## src/rtl/countdown_timer.sv

```systemverilog
// Countdown timer with IDLE/RUN/DONE control, registered outputs and expiry tick.
// Optional periodic reload on expiry when COUNTDOWN_RELOAD_EN is defined.
module countdown_timer #(
  parameter int WIDTH = 5
) (
  input  logic             clk,
  input  logic             clr,
  input  logic             load,
  input  logic [WIDTH-1:0] load_val,
  input  logic             start,
  input  logic             pause,
  input  logic             ack,
  output logic [WIDTH-1:0] count,
  output logic             busy,
  output logic             done,
  output logic             tick,
  output logic [1:0]       state_dbg,
  output logic [WIDTH-1:0] reload_dbg
);

  typedef enum logic [1:0] {
    S_IDLE = 2'd0,
    S_RUN  = 2'd1,
    S_DONE = 2'd2
  } state_t;

  state_t           state, state_nxt;
  logic [WIDTH-1:0] count_nxt;
  logic [WIDTH-1:0] reload, reload_nxt;
  logic             tick_nxt;
  logic [WIDTH-1:0] start_val;

  // Value the countdown would begin from if start is taken this cycle.
  assign start_val = load ? load_val : count;

  always_comb begin
    state_nxt  = state;
    count_nxt  = count;
    reload_nxt = reload;
    tick_nxt   = 1'b0;
    case (state)
      S_IDLE: begin
        if (load) begin
          count_nxt  = load_val;
          reload_nxt = load_val;
        end
        if (start) begin
          if (start_val != '0) begin
            state_nxt = S_RUN;
          end else begin
            state_nxt = S_DONE;
            tick_nxt  = 1'b1;
          end
        end
      end
      S_RUN: begin
        if (!pause) begin
          // Expiry also catches a zero count so the counter can never wrap.
          if (count <= WIDTH'(1)) begin
            tick_nxt = 1'b1;
`ifdef COUNTDOWN_RELOAD_EN
            if (reload != '0) begin
              count_nxt = reload;
            end else begin
              count_nxt = '0;
              state_nxt = S_DONE;
            end
`else
            count_nxt = '0;
            state_nxt = S_DONE;
`endif
          end else begin
            count_nxt = count - WIDTH'(1);
          end
        end
      end
      S_DONE: begin
        count_nxt = '0;
        if (ack) begin
          state_nxt = S_IDLE;
        end
      end
      default: begin
        state_nxt = S_IDLE;
        count_nxt = '0;
      end
    endcase
  end

  always_ff @(posedge clk) begin
    if (clr) begin
      state  <= S_IDLE;
      count  <= '0;
      reload <= '0;
      busy   <= 1'b0;
      done   <= 1'b0;
      tick   <= 1'b0;
    end else begin
      state  <= state_nxt;
      count  <= count_nxt;
      reload <= reload_nxt;
      busy   <= (state_nxt == S_RUN);
      done   <= (state_nxt == S_DONE);
      tick   <= tick_nxt;
    end
  end

  assign state_dbg  = state;
  assign reload_dbg = reload;

endmodule
```

## config.mk

```make
export PLATFORM = ihp-sg13g2
export DESIGN_NAME = countdown_timer
export DESIGN_NICKNAME = d
export VERILOG_FILES = /design/src/rtl/countdown_timer.sv
export SDC_FILE = /design/constraint.sdc
export NUM_CORES = 1
export LEC_CHECK = 0
export ABC_AREA = 1
export BUFFER_PORTS_ARGS = -buffer_cell sg13g2_buf_2
export CORE_AREA = 25 25 88 91
export DETAILED_ROUTE_END_ITERATION = 10
export DIE_AREA = 0 0 113 116
export HOLD_SLACK_MARGIN = 0.06
export PLACE_DENSITY = 0.63
export SYNTH_ARGS = -nofsm -noshare
export SYNTH_HDL_FRONTEND = slang
export SYNTH_SLANG_ARGS = --single-unit
```

## constraint.sdc

```tcl
create_clock -name clk -period 0.8 [get_ports clk]
set_clock_uncertainty 0.05 [all_clocks]
set_input_delay 0.12 -clock clk [delete_from_list [all_inputs] [get_ports clk]]
set_output_delay 0.12 -clock clk [all_outputs]
set_load 0.02 [all_outputs]
```

## ihp-sg13g2_excerpts/config.mk

```make
# Some lines of ihp-sg13g2/config.mk
# The design's config.mk overrides what is set with ?=.
export DONT_USE_CELLS += \
sg13g2_lgcp_1 \
sg13g2_sighold \
sg13g2_slgcp_1 \
sg13g2_dfrbp_2
export IO_PLACER_V ?= Metal2
export IO_PLACER_H ?= Metal3
export MIN_ROUTING_LAYER    ?= Metal2
export MAX_ROUTING_LAYER    ?= Metal5
```

## ihp-sg13g2_excerpts/tech.lef

```lef
# Some lines of ihp-sg13g2/lef/sg13g2_tech.lef
LAYER Metal2
  TYPE ROUTING ;
  DIRECTION VERTICAL ;
  PITCH 0.48 ;
  WIDTH 0.20 ;
END Metal2
LAYER Metal3
  TYPE ROUTING ;
  DIRECTION HORIZONTAL ;
  PITCH 0.42 ;
  WIDTH 0.20 ;
END Metal3
LAYER Metal4
  TYPE ROUTING ;
  DIRECTION VERTICAL ;
  PITCH 0.48 ;
  WIDTH 0.20 ;
END Metal4
LAYER Metal5
  TYPE ROUTING ;
  DIRECTION HORIZONTAL ;
  PITCH 0.42 ;
  WIDTH 0.20 ;
END Metal5
# Some lines of ihp-sg13g2/lef/sg13g2_stdcell.lef
SITE CoreSite
  CLASS CORE ;
  SIZE 0.48 BY 3.78 ;
END CoreSite
```

## ihp-sg13g2_excerpts/setRC.tcl

```tcl
# Some lines of ihp-sg13g2/setRC.tcl
# kohm/um and pF/um, for estimates until the routed wires are extracted.
set_layer_rc -layer Metal2 -resistance 2.53519E-03 -capacitance 1.69121E-04
set_layer_rc -layer Metal3 -resistance 1.54329E-03 -capacitance 1.82832E-04
set_layer_rc -layer Metal4 -resistance 6.31424E-04 -capacitance 1.66454E-04
set_layer_rc -layer Metal5 -resistance 6.84051E-04 -capacitance 8.57431E-05
set_wire_rc -signal -resistance 2.07259E-03 -capacitance 1.73072E-04
set_wire_rc -clock -resistance 2.48603E-03 -capacitance 1.44812E-04
```

## ihp-sg13g2_excerpts/cells.lib

```liberty
/* Excerpt of the cell library that the flow read, with its values unchanged. Cells: for some kinds
   of gate, the type with the most total area after synthesis (run 1). It also covers part of the
   worst setup path after layout (run 1). Some of that path's arcs have their delay table, in full.
   The other tables are samples, cut to their first index points. Other cells, attributes and tables
   are omitted. */
/* ihp-sg13g2/lib/sg13g2_stdcell_typ_1p20V_25C.lib */
library (sg13g2_stdcell_typ_1p20V_25C) {
  delay_model : table_lookup;
  capacitive_load_unit (1,pf);
  leakage_power_unit : "1pW";
  time_unit : "1ns";
  voltage_unit : "1V";
  nom_temperature : 25;
  nom_voltage : 1.2;
  operating_conditions (sg13g2_stdcell_typ_1p20V_25C) {
    process : 1;
    temperature : 25;
    voltage : 1.2;
  }
  power_lut_template (POWER_7x7ds1) {
    variable_1 : input_transition_time;
    variable_2 : total_output_net_capacitance;
  }
  lu_table_template (TIMING_DELAY_7x7ds1) {
    variable_1 : input_net_transition;
    variable_2 : total_output_net_capacitance;
  }
  power_lut_template (passive_POWER_7x1ds1) {
    variable_1 : input_transition_time;
  }
  cell (sg13g2_a21oi_1) {
    area : 9.072;
    cell_leakage_power : 114.477;
    pin (Y) {
      direction : "output";
      function : "!((A1*A2)+B1)";
      timing () {
        related_pin : "A1";
        timing_sense : negative_unate;
        timing_type : combinational;
        cell_rise (TIMING_DELAY_7x7ds1) {
          index_1 ("0.0186, 0.0966, 0.174, 0.3294, 0.6408, 1.263, 2.5074");
          index_2 ("0.001, 0.0234, 0.039, 0.0648, 0.108, 0.18, 0.3");
          values ( \
            "0.0469102, 0.178703, 0.268736, 0.417645, 0.666346, 1.08112, 1.77306", \
            "0.0726478, 0.211162, 0.301619, 0.450773, 0.700058, 1.11469, 1.80719", \
            "0.0867366, 0.238452, 0.33006, 0.479457, 0.728737, 1.14493, 1.8359", \
            "0.104241, 0.286579, 0.384197, 0.536899, 0.787412, 1.20277, 1.8944", \
            "0.123357, 0.362764, 0.476565, 0.644055, 0.90416, 1.32262, 2.015", \
            "0.142695, 0.469674, 0.613915, 0.814119, 1.10644, 1.5496, 2.25152", \
            "0.167298, 0.610371, 0.806202, 1.06678, 1.42268, 1.93598, 2.69387" \
          );
        }
      }
      internal_power () {
        related_pin : "B1";
        rise_power (POWER_7x7ds1) {
          index_1 ("0.0186, 0.0966, 0.174");
          index_2 ("0.001, 0.0234, 0.039");
          values ( \
            "0.00220478, 0.00264468, 0.0026041", \
            "0.00214634, 0.00240001, 0.00244723", \
            "0.00229774, 0.00232475, 0.00238325" \
          );
        }
      }
    }
    pin (A1) {
      direction : "input";
      capacitance : 0.00301392;
      rise_capacitance : 0.00298592;
      fall_capacitance : 0.00304192;
    }
    pin (A2) {
      direction : "input";
      capacitance : 0.00304949;
      rise_capacitance : 0.00309582;
      fall_capacitance : 0.00300316;
    }
    pin (B1) {
      direction : "input";
      capacitance : 0.00287829;
      rise_capacitance : 0.0029488;
      fall_capacitance : 0.00280779;
    }
  }
  cell (sg13g2_dfrbpq_1) {
    area : 48.9888;
    cell_leakage_power : 510.516;
    pin (Q) {
      direction : "output";
      function : "IQ";
    }
    pin (CLK) {
      direction : "input";
      capacitance : 0.00276968;
      rise_capacitance : 0.00296935;
      fall_capacitance : 0.00253673;
      internal_power () {
        rise_power (passive_POWER_7x1ds1) {
          index_1 ("0.0186, 0.0966");
          values ( \
            "0.0110468, 0.0106605" \
          );
        }
      }
    }
    pin (D) {
      direction : "input";
      capacitance : 0.00141962;
      rise_capacitance : 0.00140953;
      fall_capacitance : 0.00142972;
    }
    pin (RESET_B) {
      direction : "input";
      capacitance : 0.00508666;
      rise_capacitance : 0.00509659;
      fall_capacitance : 0.00507838;
    }
    ff (IQ,IQN) {
      clear : "RESET_B'";
      clocked_on : "CLK";
      next_state : "D";
    }
  }
  cell (sg13g2_nand2_1) {
    area : 7.2576;
    cell_leakage_power : 81.2456;
    pin (Y) {
      direction : "output";
      function : "!(A*B)";
    }
    pin (A) {
      direction : "input";
      capacitance : 0.00288593;
      rise_capacitance : 0.00292764;
      fall_capacitance : 0.00284422;
    }
    pin (B) {
      direction : "input";
      capacitance : 0.00297812;
      rise_capacitance : 0.00309603;
      fall_capacitance : 0.0028602;
    }
  }
  cell (sg13g2_nand2_2) {
    area : 10.8864;
    pin (Y) {
      direction : "output";
      function : "!(A*B)";
      timing () {
        related_pin : "B";
        timing_sense : negative_unate;
        timing_type : combinational;
        cell_fall (TIMING_DELAY_7x7ds1) {
          index_1 ("0.0186, 0.0966, 0.174, 0.3294, 0.6408, 1.263, 2.5074");
          index_2 ("0.001, 0.0468, 0.078, 0.1296, 0.216, 0.36, 0.6");
          values ( \
            "0.0335398, 0.133185, 0.199677, 0.309473, 0.493418, 0.799786, 1.31017", \
            "0.0573555, 0.170153, 0.237361, 0.347459, 0.53152, 0.838136, 1.34871", \
            "0.0707263, 0.201703, 0.271956, 0.383336, 0.567648, 0.874229, 1.38559", \
            "0.0874377, 0.253501, 0.332187, 0.450887, 0.638709, 0.946017, 1.45676", \
            "0.109149, 0.33448, 0.431088, 0.567201, 0.771483, 1.08904, 1.60204", \
            "0.141235, 0.454795, 0.580609, 0.752435, 0.993675, 1.34648, 1.8855", \
            "0.190172, 0.620193, 0.797667, 1.02807, 1.33693, 1.76615, 2.37824" \
          );
        }
      }
    }
    pin (A) {
      direction : "input";
      capacitance : 0.00559162;
      rise_capacitance : 0.00568422;
      fall_capacitance : 0.00549903;
    }
    pin (B) {
      direction : "input";
      capacitance : 0.00571313;
      rise_capacitance : 0.00595231;
      fall_capacitance : 0.00547395;
    }
  }
  cell (sg13g2_nor2_2) {
    area : 10.8864;
    pin (Y) {
      direction : "output";
      function : "!(A+B)";
      timing () {
        related_pin : "B";
        timing_sense : negative_unate;
        timing_type : combinational;
        cell_rise (TIMING_DELAY_7x7ds1) {
          index_1 ("0.0186, 0.0966, 0.174, 0.3294, 0.6408, 1.263, 2.5074");
          index_2 ("0.001, 0.0234, 0.039, 0.0648, 0.108, 0.18, 0.3");
          values ( \
            "0.0310609, 0.0993172, 0.144975, 0.219761, 0.344584, 0.552478, 0.899323", \
            "0.0515849, 0.133242, 0.179925, 0.255235, 0.380412, 0.588677, 0.935714", \
            "0.062146, 0.161613, 0.212425, 0.289809, 0.415365, 0.623506, 0.970105", \
            "0.0767924, 0.204997, 0.266687, 0.354271, 0.486423, 0.696637, 1.04305", \
            "0.0960221, 0.26652, 0.346924, 0.456857, 0.612191, 0.839146, 1.19266", \
            "0.121341, 0.34647, 0.454533, 0.599503, 0.797765, 1.07213, 1.46405", \
            "0.153764, 0.45101, 0.594452, 0.790402, 1.05603, 1.41106, 1.90204" \
          );
        }
      }
    }
    pin (A) {
      direction : "input";
      capacitance : 0.00580332;
      rise_capacitance : 0.0057576;
      fall_capacitance : 0.00584904;
    }
    pin (B) {
      direction : "input";
      capacitance : 0.00560432;
      rise_capacitance : 0.00575112;
      fall_capacitance : 0.00545751;
    }
  }
}
```

======== The excerpt's cells in the synthesized netlist (run 1) ========
instances and area
  library cell                   number  total area (sq um)
  dfrbpq_1                       13      636.9
  a21oi_1                        14      127.0
  nand2_1                        16      116.1
  nor2_2                         7       76.2
  nand2_2                        5       54.4
  types not in the excerpt (15)  46      382.7
  all cells                      101     1393.3

======== Worst setup path after layout (run 1), arc by arc ========
Loads are pin plus wire capacitance. Wire resistance can move a delay away from a plain table lookup.
launch
  kind .................................... register to register
  launch clock arrival .................... 0.1733 ns
arc by arc
  library cell  arc       transitions   wire delay to the input (ns)  input slew (ns)  output load (pF)  cell delay (ns)  arrival at the output (ns)
  dfrbpq_2      CLK to Q  rise to rise  0.0000                        0.0787           0.0166            0.2209           0.3942
  inv_2         A to Y    rise to fall  0.0001                        0.0466           0.0065            0.0312           0.4254
  nor2_2        A to Y    fall to rise  0.0001                        0.0204           0.0261            0.1146           0.5401
  nand2_2       B to Y    rise to fall  0.0004                        0.1224           0.0135            0.0942           0.6347
  nor2_2        B to Y    fall to rise  0.0001                        0.0610           0.0158            0.0922           0.7270
  nand2_1       A to Y    rise to fall  0.0001                        0.0857           0.0061            0.0747           0.8018
  a21oi_1       A1 to Y   fall to rise  0.0000                        0.0559           0.0040            0.0772           0.8791
end of the path
  data arrival time ....................... 0.8792 ns
  required time ........................... 0.7975 ns
  path slack .............................. -0.0817 ns

==> reports/results.ini, run 1 <==
[power]
p_per_area_mw_per_mm2 = 860
combPwrFrac_pct = 32.6
p_int_uw = 1340
switchingPower_uw = 479
leakage_uw = 0.129
worst_ir_drop_vdd_mv = 5.73
seqPwrFrac_pct = 55.5
p_sw_share_pct = 26.4
clockPowerShare_pct = 11.9

[finish]
regArea_um2 = 650
area_growth_pct = 51.6
finish.utilization_pct = 52.7
antenna_cells = 0
multiInputGateArea_um2 = 700
stdcell_count = 162
layout_common_cells = buf_2, nand2_1, buf_1
layout-drive-gt1-share_pct = 44.4
layout_commonest_cell = buf_2
fin_nets = 174
final_area_mm2 = 0.00211
fillCellCount = 259

[global_route]
antenna_found_initial = 0
grt_pass1_wl_um = 5050
grt_max_degree = 8
first_global_vias = 796
grt_use_total_pct = 3.42
overflow = 0

[cts]
cts_buffer_depth = 2
ctsHoldBuffers = 0
ctsHtreeMaxLevel = 1
cts_tree = built
numCtsBuffers = 3
clockRootBuffer = buf_2
clock-sinks = 13
clk_pin_slew_ns = 0.08
clk_latency_ns = 0.17

[synth]
synthCells = 101
synth_area_mm2 = 0.00139
ys_warn_count = 1
synth_cell_type_count = 20
ys_ff_latch = 13
yosysSeqAreaShare_pct = 45.7
synth.avg_cell_area_um2 = 13.8

[setup_path]
start_kind = flip-flop
ff2ff_path_depth = 6
end_kind = flip-flop
path_max_fanout = 4
rrSetupSlack_ns = -0.08
worstSetupPathType = flip-flop to flip-flop
arrival_ns = 0.88
worst_ep_required_time_ns = 0.80

[place]
placed_area_mm2 = 0.00183
routabilityCongestion = 0.487
dpl.hpwl_um = 2620
portBuffers = 25
dp_slack_ns = -0.0969
place_inst = 154

[sta]
fin_setup_tns_ns = -0.533
fin_crit_ns = 0.882
relSlewSlack_pct = 93.4
grt_setup_unrepaired = true
post-route-period-util_pct = 110
hold_viol_final = 0
worst_pin_slew_ns = 0.166
fmax_ghz = 1.13
finalSetupViolations = 13
slew_violations = 0
post-route-worst-setup-slack_ns = -0.0817
drv_fanout = 0

[floorplan]
die_area_mm2 = 0.0131
die_w_um = 113
start_util_pct = 34.8
fp-row-count = 17
taps = 0
pin_count = 26
die_h_um = 116
core_mm2 = 0.00401

[status]
status = complete, but fails checks
failed_checks = negative setup slack

[drt]
wl_per_cell_um = 20.4
viasPerCell = 4.89
antenna_left = 0
drt_iter0_drc = 54
post-route-drc-count = 0
dr.pass1.iters = 4
vias = 792
wirelength_um = 3310

[worst_hold_path]
hold_depth = 3
hold_class = primary input to flip-flop

[run]
drv_cap = 0

state kept, by name, indices dropped and copies added (netlist names):
register and cells:
done 1, reload_dbg 5, count 5, tick 1, state_dbg 1
layout make-up:
class / count / area share [%]
Sequential cell: 13 / 30.8
Clock buffer: 3 / 1.29
Timing Repair Buffer: 47 / 25.4
Inverter: 15 / 4.64
Multi-Input combinational cell: 70 / 33.2
Tie cell: 13 / 4.47
Clock inverter: 1 / 0.258
power by group through the flow:
stage / Clock, µW / Combinational, µW / Sequential [µW]
4_1_cts: 231 / 498 / 1010
2_1_floorplan: 0 / 212 / 1070
5_1_grt: 262 / 647 / 1010
6_report: 216 / 592 / 1010
3_3_place_gp: 0 / 447 / 1020
3_5_place_dp: 0 / 451 / 1030
worst paths after layout:
kind	startpoint	endpoint
worst min register to register	reload_dbg[0]	reload_dbg[0]
worst max-delay path	state_dbg[0]	count[2]
worst min-delay path	load_val[0]	reload_dbg[0]
worst max register to register	state_dbg[0]	count[2]
timing repair:
| action | CTS | global route |
|---|---|---|
| pin swaps | 9 | 9 |
| endpoints found under the hold margin | 0 | 0 |
| resized for setup | 15 | 17 |
| cloned | 0 | 0 |
| endpoints found under the setup margin | 12 | 22 |
| setup buffers | 2 | 2 |
metal layers:
| layer | vias up | wire [µm] | share of wire [%] | global-route usage [%] |
|---|---|---|---|---|
| Metal1 | 443 | - | - | - |
| Metal3 | 11 | 1250 | 38 | 4.51 |
| Metal5 | - | 0 | 0 | 0 |
| Metal2 | 338 | 2010 | 61 | 9.70 |
| Metal4 | 0 | 53 | 1.6 | 0 |
cells by family after synthesis:
group           after synthesis  synth area share [%]
simple gates                 43                  28.3
compound gates               27                  18.0
buf+inv                      17                  7.55
flops                        13                  45.7
other cells                   1                 0.521
critical path, stage by stage, from the launching register on:
cell and delay (ns):
dfrbpq_2 0.22, inv_2 0.03, nor2_2 0.11, nand2_2 0.09
nor2_2 0.09, nand2_1 0.07, a21oi_1 0.08
Yosys cell counts:
cell      count  area [µm²]
nor2_1        2        14.5
a21oi_1      14         127
nand2b_1      5        45.4
nand3b_1      1        12.7
dfrbpq_1     13         637
inv_4         1        10.9
nor2_2        7        76.2
nor2b_1       1        9.07
inv_1        12        65.3
nand2_2       5        54.4
nor2b_2       1        12.7
nand2_1      16         116
o21ai_1      10        90.7
and2_1        1        9.07
inv_2         2        14.5
nor3_1        3        27.2
nor3_2        1        16.3
a22oi_1       3        32.5
buf_1         2        14.5
tiehi         1        7.26
stage by stage:
stage | total power [µW] | hold slack, ns
floorplan | 1280 | 0.123
global placement | 1470 | 0.224
detailed placement | 1480 | 0.228
CTS | 1740 | 0.0899
global route | 1920 | 0.104
finish | 1820 | 0.105
(Power assumes the default switching activity.)
==> run 2, diff against run 1 <==
--- a/config.mk
+++ b/config.mk
@@ -11,7 +11,8 @@
 export DETAILED_ROUTE_END_ITERATION = 10
 export DIE_AREA = 0 0 113 116
 export HOLD_SLACK_MARGIN = 0.06
-export PLACE_DENSITY = 0.63
+export MAX_ROUTING_LAYER = Metal4
+export PLACE_DENSITY = 0.61
 export SYNTH_ARGS = -nofsm -noshare
 export SYNTH_HDL_FRONTEND = slang
 export SYNTH_SLANG_ARGS = --single-unit
==> constraint.sdc (replaced) <==
create_clock -name clk -period 0.9 [get_ports clk]
set_clock_uncertainty 0.05 [all_clocks]
set_input_delay 0.135 -clock clk [delete_from_list [all_inputs] [get_ports clk]]
set_output_delay 0.135 -clock clk [all_outputs]
set_load 0.02 [all_outputs]
==> reports/results.ini, run 2 (synthesis gave the netlist of run 1 again) <==
[setup_path]
path_buf_inv = 1  ; unchanged
arrival_ns = 0.85  ; -0.03 ns
crit_path_max_incr_delay_ns = 0.22  ; about the same
end_kind = flip-flop
start_kind = flip-flop
worst_ep_required_time_ns = 0.91  ; +0.11 ns
crit_chain = nor2_2 > nand2_2 > buf_2 > a21oi_2
path_max_fanout = 8  ; +4
cpLargestDelayFamily = simple AND/OR/NAND/NOR gates
worstSetupPathType = flip-flop to flip-flop
crit_slowest_cell = dfrbpq_2

[sta]
finalSetupViolations = 0  ; -13
post-route-period-util_pct = 94.0  ; -16 points
worst_pin_slew_ns = 0.165  ; -0.00101 ns
drv_fanout = 0  ; unchanged
fin_crit_ns = 0.846  ; -0.0358 ns
relSlewSlack_pct = 93.4  ; about the same
grt_setup_unrepaired = true
post-route-worst-setup-slack_ns = 0.0541  ; +0.136 ns
hold_viol_final = 0  ; unchanged
fmax_ghz = 1.18  ; +4.2%
slew_violations = 0  ; unchanged

[cts]
clockRootBuffer = buf_2
cts_buffer_depth = 2  ; unchanged
ctsHtreeMaxLevel = 1  ; unchanged
ctsHoldBuffers = 0  ; unchanged
clk_latency_ns = 0.17  ; about the same
clock-sinks = 13  ; unchanged
clk_pin_slew_ns = 0.08  ; about the same
cts_tree = built
numCtsBuffers = 3  ; unchanged

[finish]
regArea_um2 = 646  ; -0.56%
layout-drive-gt1-share_pct = 36.6  ; -7.8 points
fillCellCount = 263  ; +1.5%
antenna_cells = 0  ; unchanged
multiInputGateArea_um2 = 670  ; -4.4%
layout_commonest_cell = buf_2
fin_nets = 165  ; -5.2%
layout_common_cells = buf_2, nand2_1, inv_1, tiehi
area_growth_pct = 33.2

[global_route]
use_metal2_pct = 7.84  ; -1.9 points
top_usage_layer = Metal2
grt_use_total_pct = 4.30  ; +0.88 points
antenna_found_initial = 0  ; unchanged
grt_pass1_wl_um = 4590  ; -9.1%
gr-usage-metal3_pct = 4.90  ; +0.39 points
use_metal4_pct = 0  ; unchanged
first_global_vias = 765  ; -3.9%
grt_max_degree = 9  ; +1
overflow = 0  ; unchanged

[floorplan]
core_mm2 = 0.00401  ; unchanged
die_h_um = 116  ; unchanged
fp-row-count = 17  ; unchanged
taps = 0  ; unchanged
die_area_mm2 = 0.0131  ; unchanged
pin_count = 26  ; unchanged
start_util_pct = 34.8  ; unchanged
die_w_um = 113  ; unchanged

[drt]
drt_iter0_drc = 45  ; -17%
wirelength_um = 2920  ; -12%
viasPerCell = 4.90  ; +0.27%
vias = 750  ; -5.3%
wl_per_cell_um = 19.1  ; -6.5%
antenna_left = 0  ; unchanged
dr.pass1.iters = 4  ; unchanged
post-route-drc-count = 0  ; unchanged

[place]
dpl.hpwl_um = 2480  ; -5.2%
portBuffers = 25  ; unchanged
routabilityCongestion = 0.622  ; +28%
dp_slack_ns = 0.0163  ; +0.113 ns

[status]
status = complete, no violations

[power]
p_per_area_mw_per_mm2 = 797  ; -7.4%
leakage_uw = 0.141  ; +9.7%
worst_ir_drop_vdd_mv = 4.79  ; -16%
total_power_uw = 1480  ; -19%

[run]
drv_cap = 0  ; unchanged

[worst_hold_path]
hold_class = primary input to flip-flop

==> run 2: cell types whose count changed in the layout (fill, tap and decap cells not counted), sizes merged <==
cell	previous run	this run
buf	50	41
==> run 2: where the power goes <==
part	total, µW	internal (µW)	switching [µW]
sequential	894	864	30.1
combinational	394	157	238
clock	190	70.5	119
==> run 2: path summary, 6_finish.rpt <==
check	from	slack, ns	depth (start not counted)	end
worst max-delay path	done	0.05	4	reload_dbg[3]
worst min-delay path	clr	0.10	2	count[1]
worst max register to register	done	0.05	4	reload_dbg[3]
worst min register to register	reload_dbg[4]	0.25	2	reload_dbg[4]
==> run 2: stage by stage <==
stage / setup TNS [ns] / cells / cell area, µm² / utilization, % / hold slack, ns
2_1_floorplan: 0 / 113 / 1480 / - / 0.138
3_3_place_gp: 0 / 145 / 1760 / 43.8 / 0.225
3_5_place_dp: 0 / 145 / 1760 / 43.8 / 0.230
4_1_cts: 0 / 149 / 1790 / 44.7 / 0.0973
5_1_grt: -0.0803 / 153 / 1860 / 46.3 / 0.0965
6_report: 0 / 153 / 1860 / 46.3 / 0.101
==> run 2: area by class of cell <==
class / count / area share (%)
timing repair buffer: 38 / 17.4
multi-input combinational: 70 / 36.1
inverter: 15 / 4.89
clock buffer: 3 / 1.47
sequential: 13 / 34.8
tie: 13 / 5.08
clock inverter: 1 / 0.293
==> run 2: per-layer routing <==
layer | up-vias | wire (µm)
Metal5 | - | 0
Metal3 | 5 | 1250
Metal2 | 319 | 1650
Metal1 | 426 | -
Metal4 | 0 | 26
==> run 2: timing repair <==
action                     CTS  global route
setup endpoints to repair    0            13
gates resized for setup      0            11
setup buffers                0             4
==> run 2: worst reg2reg max path: stages (launching register included) <==
cell      delay, ns
dfrbpq_2       0.22
nor2_2         0.14
nand2_2        0.15
buf_2          0.12
a21oi_2        0.07
==> run 3, diff against run 2 <==
--- a/config.mk
+++ b/config.mk
@@ -13,6 +13,7 @@
 export HOLD_SLACK_MARGIN = 0.06
 export MAX_ROUTING_LAYER = Metal4
 export PLACE_DENSITY = 0.61
+export RECOVER_POWER = 25
 export SYNTH_ARGS = -nofsm -noshare
 export SYNTH_HDL_FRONTEND = slang
 export SYNTH_SLANG_ARGS = --single-unit
==> reports/results.ini, run 3 (synthesis gave the netlist of run 1 again) <==
[status]
status = complete, no violations

[setup_path]
crit_chain = nor2_2 > nand2_2 > buf_2 > a21oi_2
crit_path_max_incr_delay_ns = 0.21  ; about the same
r2r-start = done
cpLargestDelayFamily = simple AND/OR/NAND/NOR gates
path_max_fanout = 8  ; unchanged
arrival_ns = 0.85  ; about the same
worstSetupPathType = flip-flop to flip-flop
worst_ep_required_time_ns = 0.91  ; about the same
crit_slowest_cell = dfrbpq_2
worstReg2RegEnd = reload_dbg[3]
end_kind = flip-flop
ff2ff_path_depth = 4  ; unchanged
start_kind = flip-flop
path_buf_inv = 1  ; unchanged
rrSetupSlack_ns = 0.06  ; about the same

[worst_hold_path]
holdPathEnd = count[4]
min_from = clr
hold_depth = 2  ; unchanged
hold_class = primary input to flip-flop

[global_route]
gr-usage-metal3_pct = 4.90  ; unchanged
top_usage_layer = Metal2
first_global_vias = 765  ; unchanged
use_metal4_pct = 0  ; unchanged
grt_pass1_wl_um = 4590  ; unchanged
grt_max_degree = 9  ; unchanged
overflow = 0  ; unchanged
use_metal2_pct = 7.84  ; unchanged
grt_use_total_pct = 4.30  ; unchanged
antenna_found_initial = 0  ; unchanged

[sta]
slew_violations = 0  ; unchanged
fin_setup_tns_ns = 0  ; unchanged
worst_pin_slew_ns = 0.165  ; -0.000167 ns
hold_viol_final = 0  ; unchanged
drv_fanout = 0  ; unchanged
finalSetupViolations = 0  ; unchanged
relSlewSlack_pct = 93.4  ; about the same
fmax_ghz = 1.19  ; +0.34%
grt_setup_unrepaired = true
fin_crit_ns = 0.843  ; -0.00286 ns
post-route-period-util_pct = 93.7  ; -0.32 points

[place]
portBuffers = 25  ; unchanged
dpl.hpwl_um = 2480  ; unchanged
routabilityCongestion = 0.622  ; unchanged

[cts]
ctsHoldBuffers = 0  ; unchanged
numCtsBuffers = 3  ; unchanged
clk_latency_ns = 0.17  ; about the same
clockRootBuffer = buf_2
clk_pin_slew_ns = 0.08  ; about the same
cts_buffer_depth = 2  ; unchanged
clock-sinks = 13  ; unchanged
cts_tree = built
ctsHtreeMaxLevel = 1  ; unchanged

[drt]
antenna_left = 0  ; unchanged
wirelength_um = 2920  ; about the same
wl_per_cell_um = 19.1  ; about the same
vias = 753  ; +0.40%
post-route-drc-count = 0  ; unchanged
viasPerCell = 4.92  ; +0.40%
drt_iter0_drc = 45  ; unchanged
dr.pass1.iters = 4  ; unchanged

[power]
worst_ir_drop_vdd_mv = 4.79  ; about the same
leakage_uw = 0.141  ; -0.23%
total_power_uw = 1470  ; -0.34%
p_per_area_mw_per_mm2 = 797  ; about the same

[finish]
layout-drive-gt1-share_pct = 34.0  ; -2.6 points
layout_commonest_cell = buf_2
area_growth_pct = 32.7
antenna_cells = 0  ; unchanged
layout_common_cells = buf_2, buf_1, nand2_1
fin_nets = 165  ; unchanged

[floorplan]
die_area_mm2 = 0.0131  ; unchanged
taps = 0  ; unchanged
fp-row-count = 17  ; unchanged
start_util_pct = 34.8  ; unchanged
pin_count = 26  ; unchanged
core_mm2 = 0.00401  ; unchanged
die_h_um = 116  ; unchanged
die_w_um = 113  ; unchanged

[run]
drv_cap = 0  ; unchanged

-- run 3: cell types whose count changed in the layout (fill, tap and decap cells not counted) --
cell   previous run  this run
buf_1            12        16
buf_2            29        25
-- run 3: area by class of cell --
type,count,area [µm²]
inverters,15,90.7
clock inverters,1,5.44
tie cells,13,94.3
repair buffers,38,316
flip-flops and latches,13,646
multi-input cells,70,670
fillers,267,2160
clock buffers,3,27.2
-- run 3: per-stage QoR --
stage               worst slack (ns)  utilization [%]  hold slack [ns]  std cells  area, µm²
floorplan                     0.0430                -            0.138        113       1480
global placement              0.0300             43.8            0.225        145       1760
detailed placement            0.0163             43.8            0.230        145       1760
CTS                           0.0145             44.7           0.0973        149       1790
global route                 -0.0219             46.1           0.0965        153       1850
finish                        0.0569             46.1            0.101        153       1850
-- run 3: power breakdown --
group | total [µW] | switching, µW | internal [µW]
Clock | 189 | 118 | 70.5
Combinational | 390 | 237 | 153
Sequential | 894 | 29.8 | 864
Total | 1470 | 385 | 1090
-- run 3: layer usage --
| metal | up-vias | routed length [µm] |
|---|---|---|
| Metal5 | - | 0 |
| Metal4 | 0 | 34 |
| Metal3 | 7 | 1250 |
| Metal2 | 320 | 1640 |
| Metal1 | 426 | - |
-- run 3: timing repair --
item / CTS / global route
endpoints found under the setup margin: 0 / 13
endpoints found under the hold margin: 0 / 0
gates resized for setup: 0 / 11
setup buffers: 0 / 4
-- run 3: worst max path at each step --
stage,start,endpoint,cells past startpoint
floorplan,state_dbg[0],done,6
global placement,load,tick,9
detailed placement,load,tick,9
CTS,count[3],count[3],5
global route,count[1],done,5
finish,done,reload_dbg[3],4
-- run 3: worst register-to-register path: cells and delay by family, from the launching register on --
| family | cells | stage delay, ns |
|---|---|---|
| buffers and inverters | 1 | 0.12 |
| DFF | 1 | 0.21 |
| and+or+nand+nor | 2 | 0.29 |
| AOI/OAI and AO/OA | 1 | 0.07 |
